## config.mk

```make
export PLATFORM = ihp-sg13g2
export DESIGN_NAME = stream_arbiter_rr
export DESIGN_NICKNAME = d
export VERILOG_FILES = /design/src/rtl/stream_arbiter_rr.sv
export SDC_FILE = /design/constraint.sdc
export NUM_CORES = 1
export LEC_CHECK = 0
export ABC_AREA = 0
export BUFFER_PORTS_ARGS = -buffer_cell sg13g2_buf_2
export CORE_ASPECT_RATIO = 1.75
export CORE_UTILIZATION = 34
export CTS_CLUSTER_SIZE = 7
export DETAILED_ROUTE_END_ITERATION = 8
export GPL_TIMING_DRIVEN = 0
export PLACE_DENSITY_LB_ADDON = 0.05
export SKIP_CTS_REPAIR_TIMING = 1
export SLEW_MARGIN = 40
export SYNTH_ARGS = -nofsm -noshare
export SYNTH_HDL_FRONTEND = slang
export SYNTH_SLANG_ARGS = --single-unit
```

## constraint.sdc

```tcl
create_clock -name clk_i -period 4.8 [get_ports clk_i]
set_clock_uncertainty 0.15 [all_clocks]
set_input_delay 0.24 -clock clk_i [delete_from_list [all_inputs] [get_ports clk_i]]
set_output_delay 0.24 -clock clk_i [all_outputs]
set_load 0.01 [all_outputs]
```

## src/rtl/stream_arbiter_rr.sv

```systemverilog
// stream_arbiter_rr
//
// Round-robin arbiter that merges NumReq upstream valid/ready streams into one
// registered downstream stream. A requester that starts a multi-beat packet
// (first beat with last=0) keeps the grant until its last beat is accepted,
// so packets from different sources are never interleaved. The rotating
// priority pointer moves past the source of every accepted beat.
//
// Ports
//   clk_i        clock, all state changes on the rising edge
//   rst_i        synchronous active-high reset
//   req_valid_i  per-requester valid
//   req_last_i   per-requester last-beat flag (only meaningful with valid)
//   req_data_i   flattened data, requester i at [i*DataWidth +: DataWidth]
//   req_ready_o  per-requester ready, at most one bit set
//   gnt_o        combinational one-hot grant, zero when nothing is granted
//   out_valid_o  output stage holds a beat
//   out_ready_i  downstream accepts the held beat
//   out_data_o   registered beat data
//   out_last_o   registered last flag
//   out_src_o    registered index of the requester that produced the beat

module stream_arbiter_rr #(
    parameter int DataWidth = 32,
    parameter int NumReq    = 4,
    localparam int SrcWidth = $clog2(NumReq)
) (
    input  logic                          clk_i,
    input  logic                          rst_i,
    input  logic [NumReq-1:0]             req_valid_i,
    input  logic [NumReq-1:0]             req_last_i,
    input  logic [NumReq*DataWidth-1:0]   req_data_i,
    output logic [NumReq-1:0]             req_ready_o,
    output logic [NumReq-1:0]             gnt_o,
    output logic                          out_valid_o,
    input  logic                          out_ready_i,
    output logic [DataWidth-1:0]          out_data_o,
    output logic                          out_last_o,
    output logic [SrcWidth-1:0]           out_src_o
);

    typedef enum logic {
        ST_ARB,
        ST_LOCKED
    } state_e;

    state_e                state_q, state_d;
    logic [SrcWidth-1:0]   owner_q, owner_d;
    logic [SrcWidth-1:0]   ptr_q, ptr_d;
    logic                  out_valid_q, out_valid_d;
    logic [DataWidth-1:0]  out_data_q, out_data_d;
    logic                  out_last_q, out_last_d;
    logic [SrcWidth-1:0]   out_src_q, out_src_d;

    logic                  win_found;
    logic [SrcWidth-1:0]   win_idx;
    int                    cand_int;
    logic [SrcWidth-1:0]   cand;
    logic                  gnt_any;
    logic [SrcWidth-1:0]   gnt_idx;
    logic [NumReq-1:0]     gnt;
    logic                  load_en;
    logic                  accept;
    logic [DataWidth-1:0]  sel_data;
    logic                  sel_last;

    // The output register can take a new beat whenever it is empty or is
    // being drained this very cycle, which gives back-to-back throughput.
    assign load_en = !out_valid_q || out_ready_i;

    // Rotating priority search: walk ptr, ptr+1, ... wrapping at NumReq (which
    // need not be a power of two, hence the explicit wrap) and keep the first
    // valid requester found.
    always_comb begin
        win_found = 1'b0;
        win_idx   = '0;
        cand_int  = 0;
        cand      = '0;
        for (int k = 0; k < NumReq; k++) begin
            cand_int = int'(ptr_q) + k;
            if (cand_int >= NumReq) begin
                cand_int = cand_int - NumReq;
            end
            cand = SrcWidth'(cand_int);
            if (!win_found && req_valid_i[cand]) begin
                win_found = 1'b1;
                win_idx   = cand;
            end
        end
    end

    // While a packet is open the owner holds the grant even if it has dropped
    // valid for a while; everyone else simply waits.
    always_comb begin
        gnt_any = 1'b0;
        gnt_idx = '0;
        if (state_q == ST_LOCKED) begin
            gnt_any = 1'b1;
            gnt_idx = owner_q;
        end else begin
            gnt_any = win_found;
            gnt_idx = win_idx;
        end
    end

    // Expand the granted index into a one-hot vector and use it to pick the
    // winner's data and last flag with an AND-OR mux over the flat bus.
    always_comb begin
        gnt      = '0;
        sel_data = '0;
        sel_last = 1'b0;
        for (int i = 0; i < NumReq; i++) begin
            gnt[i] = gnt_any && (gnt_idx == SrcWidth'(i));
            if (gnt[i]) begin
                sel_data = sel_data | req_data_i[i*DataWidth +: DataWidth];
                sel_last = sel_last | req_last_i[i];
            end
        end
    end

    assign gnt_o       = gnt;
    assign req_ready_o = gnt & {NumReq{load_en}};
    assign accept      = |(req_valid_i & req_ready_o);

    // Next-state logic. An accepted beat loads the output stage, advances the
    // pointer past its source and opens or closes the packet lock; otherwise a
    // drained output simply goes empty while keeping its last contents.
    always_comb begin
        state_d     = state_q;
        owner_d     = owner_q;
        ptr_d       = ptr_q;
        out_valid_d = out_valid_q;
        out_data_d  = out_data_q;
        out_last_d  = out_last_q;
        out_src_d   = out_src_q;
        if (accept) begin
            out_valid_d = 1'b1;
            out_data_d  = sel_data;
            out_last_d  = sel_last;
            out_src_d   = gnt_idx;
            if (gnt_idx == SrcWidth'(NumReq - 1)) begin
                ptr_d = '0;
            end else begin
                ptr_d = gnt_idx + SrcWidth'(1);
            end
            if (sel_last) begin
                state_d = ST_ARB;
            end else begin
                state_d = ST_LOCKED;
                owner_d = gnt_idx;
            end
        end else if (out_ready_i) begin
            out_valid_d = 1'b0;
        end
    end

    // All state lives here; reset wins over everything and silently abandons
    // any packet that was in progress.
    always_ff @(posedge clk_i) begin
        if (rst_i) begin
            state_q     <= ST_ARB;
            owner_q     <= '0;
            ptr_q       <= '0;
            out_valid_q <= 1'b0;
            out_data_q  <= '0;
            out_last_q  <= 1'b0;
            out_src_q   <= '0;
        end else begin
            state_q     <= state_d;
            owner_q     <= owner_d;
            ptr_q       <= ptr_d;
            out_valid_q <= out_valid_d;
            out_data_q  <= out_data_d;
            out_last_q  <= out_last_d;
            out_src_q   <= out_src_d;
        end
    end

    assign out_valid_o = out_valid_q;
    assign out_data_o  = out_data_q;
    assign out_last_o  = out_last_q;
    assign out_src_o   = out_src_q;

endmodule

```

==> impl.org, run 1 <==
** Die
- For this floorplan the total number of well-tap instances is 0.
- After floorplanning, the core was divided into 46 placement rows.
- For this configuration, the core starts out at a cell density of a little over a third.
- Die boundary height :: ~210 microns
- Die Width :: around 140 microns
- DIE AREA :: a little under 30,000 sq um
- Core Area :: 17,530 sq um
- During I/O placement, the number of pins put on the boundary was ~180.

** Detailed routing
- Routed vias :: 3,394
- In the routed design, unresolved DRC markers number 0.
- Detailed Route Iter0 Violations :: 96
- DRT Wirelength :: 18.90 mm
- DR pass1 iterations :: 4
- Dividing the detail-routed via count by the number of cells gives approximately 5.7.
- After detailed routing, the average wire length per cell comes to between 30 and 40 microns.
- Final antenna-violating net count :: 0

** Logic synthesis
- Dividing the synthesized area by the synthesized cell count gives ~18 sq um.
- The top cell type by area accounts for 32.92% of the synthesized area.
- Most numerous cell in the Yosys netlist :: o21ai_1
- Of all cell types, the one taking the most synthesized area is dfrbpq_1.
- Commonest cells in the netlist :: o21ai_1, dfrbpq_1, a21oi_1
- Sequential fraction of the synthesis area :: approximately a third
- In this run, synthesis produced a sequential element count of between 40 and 50.
- Cell types with the largest area share after synthesis :: dfrbpq_1, mux4_1, nand3b_1
- Primary flip-flop cell chosen by synthesis mapping :: dfrbpq_1
- For this run, the number of Yosys warnings is 1.
- Number of distinct library cells after synthesis :: 34
- The mapped netlist covers about 6100 sq um.
- In the synthesized netlist, the number of instances is 330.

** STA
- The max-fanout violation count is 0.
- Period minus WS final :: 2.587 ns
- Measured against its own limit, the worst slew margin works out to a little over four fifths.
- Setup violations remaining at the end of the flow were counted as 0.
- Final-report hold violation count :: 0
- At the pin with the least slew margin, the transition time is about 0.42 ns.
- Setup repair after global routing left no endpoint under its margin.
- Share of the clock period used by the worst path after layout :: between 50% and 60%
- Sum Neg Setup Slack :: 0 ns
- In the post-route analysis, the smallest setup slack over all paths is 2.213 ns.
- Derived from the worst setup path, the maximum achievable clock frequency is approximately 390 MHz.
- The number of max-slew violations in the final report is 0.

** Cells and area
- In the final layout, the share of cells above drive strength 1 is a little under two fifths.
- From synthesis to final layout, the design area changed by 39.31%.
- At the end of the flow, the number of nets in the layout was between 700 and 800.
- Number of fill cells in the layout :: approximately 1,100
- Antenna diode instance count :: 0
- Total non-filler cell area in the finished layout :: 8500 sq um
- The finished layout holds between 500 and 600 standard cells, fillers aside.

** Placed design
- Setup slack at placement :: around 2.1 ns
- After detailed placement, the total cell area comes to 8250 sq um.
- HPWL Detailed :: approximately 16 mm
- Last weighted congestion value of the routability-driven placer :: 0.6068
- Buffers placed on the I/O ports in this run total 180.
- Placed Cells incl. Taps :: between 500 and 600

** Clock network
- At the later pin of the worst-skew pair, clock insertion delay measures 0.18 ns.
- Max Root-Sink Buffers :: 2
- Buffers inserted during clock tree synthesis total 9.
- Library cell used as clock root buffer :: buf_8
- Max H-tree Level :: 3
- Clock tree from TritonCTS :: built
- Clock-pin slew was measured on the worst setup and hold paths at around 0.03 ns.
- Clock Sinks :: between 40 and 50

** Power
- Dividing total power by cell area gives a power density of between 200 and 300 nW/um^2.
- Across the VDD grid, the largest voltage drop is 4149 uV.
- Total power for the finished layout comes to 2.131 mW.
- In this run the static leakage power is a little over 600 nW.

** GRT
- Aggregate global routing overflow :: 0
- Via count of the first global-routing pass :: around 3,600
- Number of antenna violations at the first check in global routing :: 0
- Entering global routing, the biggest net connects 9 pins.
- The first global-routing pass estimated around 28 mm of wire.
- Overall fraction of global-route tracks in use :: 8.912%

** Min path
- Worst min path class :: register to register
- Worst hold path endpoint :: out_data_o[29]
- In this run the most critical hold path is launched from out_data_o[29].
- Counting instances, the worst hold path has a depth of 2.

** Critical path
- Worst path arrival time :: about 2.5 ns
- Critical Path Fanout Max :: 8
- Data on the critical path is required at its endpoint by around 4.7 ns.
- The setup path with the least slack is of type register to register.
- The worst setup path is captured at a register.
- The worst register-to-register path ends at out_data_o[14].
- R2r startpoint :: ptr_q[0]
- Reg2reg setup slack :: around 2.2 ns
- Nature of the critical path startpoint :: register
- Measured in cells, the most critical reg-to-reg path has a length of 15.

** Job
- Max Cap Viol :: 0

** Run status
- Outcome :: finished, final reports clean
layout make-up:
| cell class | instances | area (sq um) | share of cell area (%) |
|---|---|---|---|
| clock inverter | 7 | 38.10 | 0.4482 |
| buffer | 40 | 664.1 | 7.812 |
| multi-input combinational | 241 | 3384 | 39.81 |
| tie | 41 | 297.6 | 3.501 |
| inverter | 7 | 38.10 | 0.4482 |
| timing repair buffer | 211 | 1858 | 21.86 |
| sequential | 41 | 2009 | 23.63 |
| clock buffer | 9 | 212.3 | 2.497 |
worst max-delay path, stage by stage (launching register included):
cell      delay [ns]
dfrbpq_1        0.18
buf_8           0.08
nor2b_1         0.09
a22oi_1         0.09
nor4_2          0.16
nor3_2          0.07
buf_8           0.09
buf_1           0.24
a221oi_1        0.18
buf_4           0.16
buf_16          0.08
buf_1           0.33
buf_16          0.17
buf_1           0.18
o21ai_1         0.10
a21oi_1         0.09
cell families after synthesis:
family | count (synthesis) | share of synthesized area (%)
AND/OR/NAND/NOR | 116 | 19.92
AO/OA/AOI/OAI | 89 | 13.77
buffers and inverters | 47 | 11.51
flip-flops | 41 | 32.92
multiplexers | 35 | 21.53
XOR/XNOR | 1 | 0.2379
other | 1 | 0.1189
flip-flops by register name, summed over array words and instances (netlist names):
signal,cells
ptr_q,2
out_data_o,32
owner_q,2
out_last_o,1
out_valid_o,1
out_src_o,2
state_q,1
layer usage:
metal	wire [microns]	track usage, %
Metal2	11030	23.96
Metal3	7674	12.73
Metal4	181	0
Metal5	11	0
power breakdown:
part	internal, mW	switching (mW)	total [mW]
clock network	0.142	0.0964	0.239
logic	0.676	0.533	1.21
registers	0.643	0.0404	0.683
cell usage in the layout, fill, tap and decap left out:
master / instances
a21o_1: 4
a21oi_1: 39
a21oi_2: 2
a221oi_1: 1
a22oi_1: 1
and2_1: 3
and3_1: 2
buf_1: 40
buf_16: 4
buf_2: 192
buf_4: 5
buf_8: 19
dfrbpq_1: 41
inv_1: 14
mux2_1: 1
mux4_1: 34
nand2_1: 4
nand2b_1: 3
nand3_1: 2
nand3b_1: 36
nor2_1: 12
nor2_2: 1
nor2b_1: 38
nor2b_2: 2
nor3_1: 4
nor3_2: 2
nor4_1: 1
nor4_2: 1
o21ai_1: 42
or2_1: 1
or3_1: 3
or4_1: 1
tiehi: 41
xnor2_1: 1
per-stage QoR:
| step | hold slack [ns] | utilization, % |
|---|---|---|
| floorplan | 0.1217 | - |
| global placement | 0.1371 | 45.79 |
| detailed placement | 0.1473 | 47.07 |
| CTS | 0.1464 | 48.50 |
| global route | 0.1559 | 48.50 |
| finish | 0.1514 | 48.50 |
how the worst max path moves through the flow:
| stage | endpoint | depth (start not counted) | startpoint |
|---|---|---|---|
| after floorplan | req_ready_o[0] | 9 | req_valid_i[2] |
| after global placement | req_ready_o[0] | 11 | req_valid_i[0] |
| after detailed placement | out_data_o[14] | 15 | req_valid_i[3] |
| after CTS | out_data_o[14] | 15 | ptr_q[0] |
| after global routing | out_data_o[14] | 15 | ptr_q[0] |
| final | out_data_o[14] | 15 | ptr_q[0] |
Note: power is estimated with default switching activity, not from simulation.
==> run 2: changes to the inputs <==
==> constraint.sdc (replaced) <==
create_clock -name clk_i -period 2.1 [get_ports clk_i]
set_clock_uncertainty 0.15 [all_clocks]
set_input_delay 0.105 -clock clk_i [delete_from_list [all_inputs] [get_ports clk_i]]
set_output_delay 0.105 -clock clk_i [all_outputs]
set_load 0.01 [all_outputs]
==> run 2 against run 1 <==
  * Global-route usage is the same
  * Critical path depth shrank 1
  * Combinational power grew 140%
  * Critical path type unchanged
  * Highest routed layer is now Metal4
==> impl.org, run 2 (same netlist as run 1, synthesis figures left out) <==
** Die
- The initial utilization of the core area, before any placement, comes to 34.81%.
- The die covers between 20,000 and 30,000 sq um.
- Die boundary height :: around 210 microns
- I/O pin count :: 183
- Core Area :: 17,530 sq um
- In this run the core area contains 46 standard-cell rows.
- From left edge to right edge, the die measures 136.3 microns.
- Across the placement rows, the number of tap cells is 0.

** Run status
- The run finished with clean final reports.

** Clock network
- Clock Sinks :: a little over 40
- The clock passes through at most 2 buffers.
- Clock tree from TritonCTS :: built
- Clock latency on the worst-skew pair :: between 0.15 and 0.2 ns
- Library cell used as clock root buffer :: buf_8
- Max H-tree Level :: 3
- Clock buffers created by TritonCTS :: 9
- Clock transition at the registers of the reported paths :: approximately 0.030 ns

** Power
- Peak supply drop :: 7088 uV
- Leak Pwr :: between 600 and 700 nW
- For this design the ratio of total power to cell area is around 570 nW/um^2.
- Total power draw :: between 4 and 5 mW

** Placed design
- At the end of routability-driven placement, the weighted congestion stood at 0.6068.
- Placed Cells incl. Taps :: about 580
- Total placed instance area :: roughly 8300 sq um
- Timing analysis after detailed placement gives a worst setup slack of -0.5020 ns.
- Summed over all nets, the half-perimeter wirelength after detailed placement is roughly 16 mm.
- Port Buf Inserts :: 180

** Cells and area
- Cells fill about half of the core in the end.
- The library cell used most frequently in the layout, excluding fill and tap cells, is buf_2.
- Antenna diode instance count :: 0
- Finished Layout Cells :: 600
- The register with the most flip-flops in the layout has 32 of them.
- The post-route netlist has just over 40% of its cells at a drive strength greater than 1.
- Area growth syn-to-layout :: 42.08%
- After routing the design area is roughly 8700 sq um.
- In the layout the commonest cells are buf_2, o21ai_1, tiehi.
- After the last flow step, the layout net total stands at around 730.

** Detailed routing
- Detailed Route Iter0 Violations :: roughly 120
- DRC violations left :: 0
- After detailed routing, the average wire length per cell comes to around 32 microns.
- Final antenna-violating net count :: 0
- For this block, the routed nets add up to between 15 and 20 mm of wire.
- DR pass1 iterations :: 4
- Routed vias :: roughly 3,400
- Avg Vias per Cell :: between 5 and 6

** Critical path
- The critical path is of the register to register type.
- Critical Path Fanout Max :: 8
- STA puts the critical path data arrival time at 1.88 ns.
- STA classifies the critical path startpoint as a register.
- Crit path required time :: approximately 2 ns
- STA classifies the critical path endpoint as a register.

** STA
- The worst pin sits at a relative slew slack of roughly nine tenths.
- The max-fanout violation count was 0.
- Setup violations remaining at the end of the flow were counted as 0.
- Share of the clock period used by the worst path after layout :: around 94%
- Achievable clock frequency :: between 500 and 600 MHz
- The final count of hold timing violations was 0.
- Sum Neg Setup Slack :: 0 ns
- Once routing completed, OpenROAD measured the worst setup slack at between 0.1 and 0.15 ns.
- The number of max-slew violations in the final report is 0.
- Subtracting the final worst setup slack from the clock period gives 1.982 ns.
- WHS :: around 0.022 ns
- For the pin with the worst max-slew slack, the measured transition is 0.2946 ns.

** Job
- Max-cap violations in this run came to 0.

** GRT
- In the global route stage, overall resource usage came out at approximately 8.9%.
- Via count of the first global-routing pass :: 3,597
- The number of antenna violations at the first check in global routing is 0.
- Pin count of the biggest net entering global routing :: 9
- Wire length of the first global-routing pass :: between 20 and 30 mm
- Summed over all layers, the global routing overflow is 0.

** Min path
- The path class of the tightest hold or removal check is primary input to register.
[run 2: cell types whose count changed in the layout (fill, tap and decap cells not counted)]
cell      delta
buf_1       -12
buf_16       +1
buf_2        +6
buf_4        +4
buf_8        +4
dfrbpq_1     -1
dfrbpq_2     +1
inv_1        -1
inv_2        +1
[run 2: per-layer routing]
| metal | up-vias | global-route usage (%) | wire length (microns) |
|---|---|---|---|
| Metal3 | 51 | 12.73 | 7770 |
| Metal4 | 0 | 0 | 348 |
| Metal2 | 1546 | 23.96 | 10860 |
| Metal1 | 1777 | - | - |
| Metal5 | - | 0 | 0 |
[run 2: area by class of cell]
cell class | count | area [sq um]
sequential | 41 | 2010
multi-input combinational | 241 | 3384
tie | 41 | 297.6
fill | 1076 | 8858
clock inverter | 7 | 38.10
timing repair buffer | 214 | 2023
inverter | 7 | 39.92
buffer | 40 | 664.1
clock buffer | 9 | 212.3
[run 2: worst max-delay path, stage by stage (launching register included)]
cell and delay (ns):
dfrbpq_1 0.18, buf_8 0.08, nor2b_1 0.10, a22oi_1 0.09
nor4_2 0.20, nor3_2 0.09, buf_8 0.09, buf_8 0.09
a221oi_1 0.12, buf_4 0.16, buf_1 0.08, buf_4 0.09
buf_2 0.14, o21ai_1 0.09, a21oi_1 0.08
[run 2: worst paths after layout]
kind                                      from        endpoint  slack (ns)  cells past startpoint
worst max-delay path                  ptr_q[0]  out_data_o[26]        0.12                     14
worst min-delay path                     rst_i        ptr_q[0]        0.02                      3
worst max register to register        ptr_q[0]  out_data_o[26]        0.12                     14
worst min register to register  out_data_o[29]  out_data_o[29]        0.15                      2
[run 2: power by group]
group / internal [mW] / switching, mW
combinational: 1.62 / 1.23
sequential: 1.47 / 0.0934
clock: 0.325 / 0.222
==> run 3: changes to the inputs <==
--- a/config.mk
+++ b/config.mk
@@ -7,7 +7,6 @@
 export LEC_CHECK = 0
 export ABC_AREA = 0
 export BUFFER_PORTS_ARGS = -buffer_cell sg13g2_buf_2
-export CORE_ASPECT_RATIO = 1.75
 export CORE_UTILIZATION = 34
 export CTS_CLUSTER_SIZE = 7
 export DETAILED_ROUTE_END_ITERATION = 8
==> run 3 against run 2 <==
  * Power shrank 3.8%
  * Die area is 1.3% lower
  * Core utilization fell by 0.78 points
  * Sequential power is essentially flat
  * Routed wire length is 4.8% lower
  * Register-to-register slack lost 0.02 ns
  * Cell area is 0.86% lower
  * Largest cell class unchanged
  * Fmax shrank 1.1%
  * Cell count is 0.17% lower
==> impl.org, run 3 (same netlist as run 1, synthesis figures left out) <==
** Placed design
- Last weighted congestion value of the routability-driven placer :: 0.5751
- In this run the tool buffered the top-level ports with 180 buffer cells.
- After legalization and detailed placement, the total HPWL measured 15.21 mm.
- OpenSTA, run right after detailed placement, puts the worst setup slack at -0.4829 ns.

** STA
- Adding up every negative setup slack in the final design gives 0 ns.
- Achievable clock frequency :: 499.0 MHz
- Relative max-transition margin :: 89.59%
- Number of pins exceeding their max-slew limit in the final report :: 0
- Post-layout worst setup margin :: slightly below 0.1 ns
- Setup violations remaining at the end of the flow were counted as 0.
- Worst-margin pin slew :: ~0.26 ns
- Final-report hold violation count :: 0
- Period minus WS final :: between 2 and 2.5 ns
- In the finished design, the share of the clock period the worst path needs comes to ~95%.
- Unrepaired setup endpoints after global routing :: false
- The max-fanout violation count is 0.

** Critical path
- The cell that appears most often on the critical path is buf_8.
- Nature of the critical path endpoint :: register
- Cell with the biggest individual delay on the critical path :: nor4_2
- At the worst endpoint, the required time is between 2 and 2.5 ns.
- Traced cell by cell, the critical path runs through buf_8 > and2_1 > a22oi_1 > nor4_2 > nor3_2 > buf_8 > buf_8 > a221oi_1 > buf_4 > buf_16 > buf_16 > buf_8 > buf_4 > nand3b_1 > a21oi_1.
- Critical Path Fanout Max :: 8
- Stage delay of the slowest cell on the critical path :: around 0.22 ns
- Worst path arrival time :: between 1.5 and 2 ns
- The worst setup path is launched from a register.
- Crit Path Class :: register to register

** Detailed routing
- After detailed routing, the number of remaining DRC violations is 0.
- The final layout contains routed wiring with a total length of 18.06 mm.
- Routed vias :: between 3,000 and 4,000
- Final antenna-violating net count :: 0
- Routed len/inst :: 30.15 microns
- DR pass1 iterations :: 4
- Dividing the detail-routed via count by the number of cells gives approximately 5.5.
- Detailed Route Iter0 Violations :: 120

** Clock network
- The clock drives slightly above 40 sinks.
- The later pin in the worst-skew pair is clocked with a latency of 0.23 ns.
- Clock buffers created by TritonCTS :: 9
- TritonCTS built the clock tree.
- Max H-tree Level :: 3
- Clock transition at the registers of the reported paths :: 0.05 ns
- In this run the deepest clock path goes through 2 buffers.
- Library cell used as clock root buffer :: buf_4

** GRT
- Via count of the first global-routing pass :: between 3,000 and 4,000
- Metal3 layer usage reported by global route :: a little over an eighth
- Number of antenna violations at the first check in global routing :: 0
- For this run the aggregate overflow at the end of global routing stands at 0.
- In the global route stage, Metal2 resource usage came out at 21.20%.
- Overall fraction of global-route tracks in use :: under 10%
- Wire length of the first global-routing pass :: approximately 26 mm
- Busiest layer in global routing :: Metal2
- Metal4 Track Usage GR :: 0%
- Pin count of the biggest net entering global routing :: 9

** Cells and area
- Area growth syn-to-layout :: 40.86%
- Final nets :: 733
- Leaving out fill and tap cells, the most frequent cell in the layout is buf_2.
- The post-route netlist has around two fifths of its cells at a drive strength greater than 1.
- The register with the most flip-flops in the layout has 32 of them.
- Commonest cells after routing, fill and taps aside :: buf_2, o21ai_1, dfrbpq_1, tiehi, a21oi_1
- Antenna diode instance count :: 0

** Power
- Dividing total power by cell area gives a power density of between 500 and 600 nW/um^2.
- Peak supply drop :: roughly 6800 uV
- The analysis attributes to cell leakage a power of just over 600 nW.

** Die
- I/O pin count :: 183
- Die boundary height :: around 170 microns
- Initial Utilization :: about a third
- The die covers about 29,000 sq um.
- Number of rows created at floorplan :: 35
- Core Area :: about 18,000 sq um
- Across the placement rows, the number of tap cells is 0.
- Die Width :: 169.0 microns

** Run status
- The flow ran to the end, and the final reports show no timing, DRC or antenna violations.

** Job
- Max Cap Viol :: 0

** Min path
- The path class of the tightest hold or removal check is primary input to register.
[run 3: power by group]
part           internal (mW)  switching, mW  total [mW]
clock                  0.168          0.201       0.369
combinational           1.62           1.23        2.85
sequential              1.46         0.0901        1.55
[run 3: final cells by class]
class                           count  area, sq um
Buffer                             40        664.1
Multi-Input combinational cell    241         3395
Clock buffer                        9        130.6
Fill cell                        1083         9059
Timing Repair Buffer              213         2023
Clock inverter                      7        38.10
Inverter                            7        38.10
Tie cell                           41        297.6
Sequential cell                    41         2009
[run 3: through the flow]
step | util (%) | hold slack [ns] | total power [mW] | cells | area, sq um
final | 48.68 | 0.04249 | 4.778 | 599 | 8595
after global placement | 45.46 | 0.1395 | 4.202 | 550 | 8025
after global routing | 48.68 | 0.05955 | 5.077 | 599 | 8595
after CTS | 47.69 | -0.04775 | 4.728 | 597 | 8419
after floorplan | - | 0.08784 | 3.485 | 370 | 6392
after detailed placement | 46.73 | 0.1416 | 4.349 | 581 | 8250
[run 3: worst paths after layout]
check	from	endpoint	slack, ns	depth (start not counted)
setup / recovery	ptr_q[1]	out_data_o[13]	0.1	15
hold / removal	out_ready_i	out_valid_o	0.04	4
setup reg to reg	ptr_q[1]	out_data_o[13]	0.1	15
hold reg to reg	owner_q[1]	owner_q[1]	0.16	2
[run 3: critical path, delay by kind of cell, from the launching register on]
kind | cells | cell delay [ns]
compound gates | 3 | 0.29
simple gates | 4 | 0.49
flops | 1 | 0.19
buf+inv | 8 | 0.78
[run 3: metal layers]
metal | up-vias | routed length [microns]
Metal5 | - | 0
Metal4 | 0 | 110
Metal3 | 30 | 7910
Metal2 | 1473 | 10040
Metal1 | 1769 | -
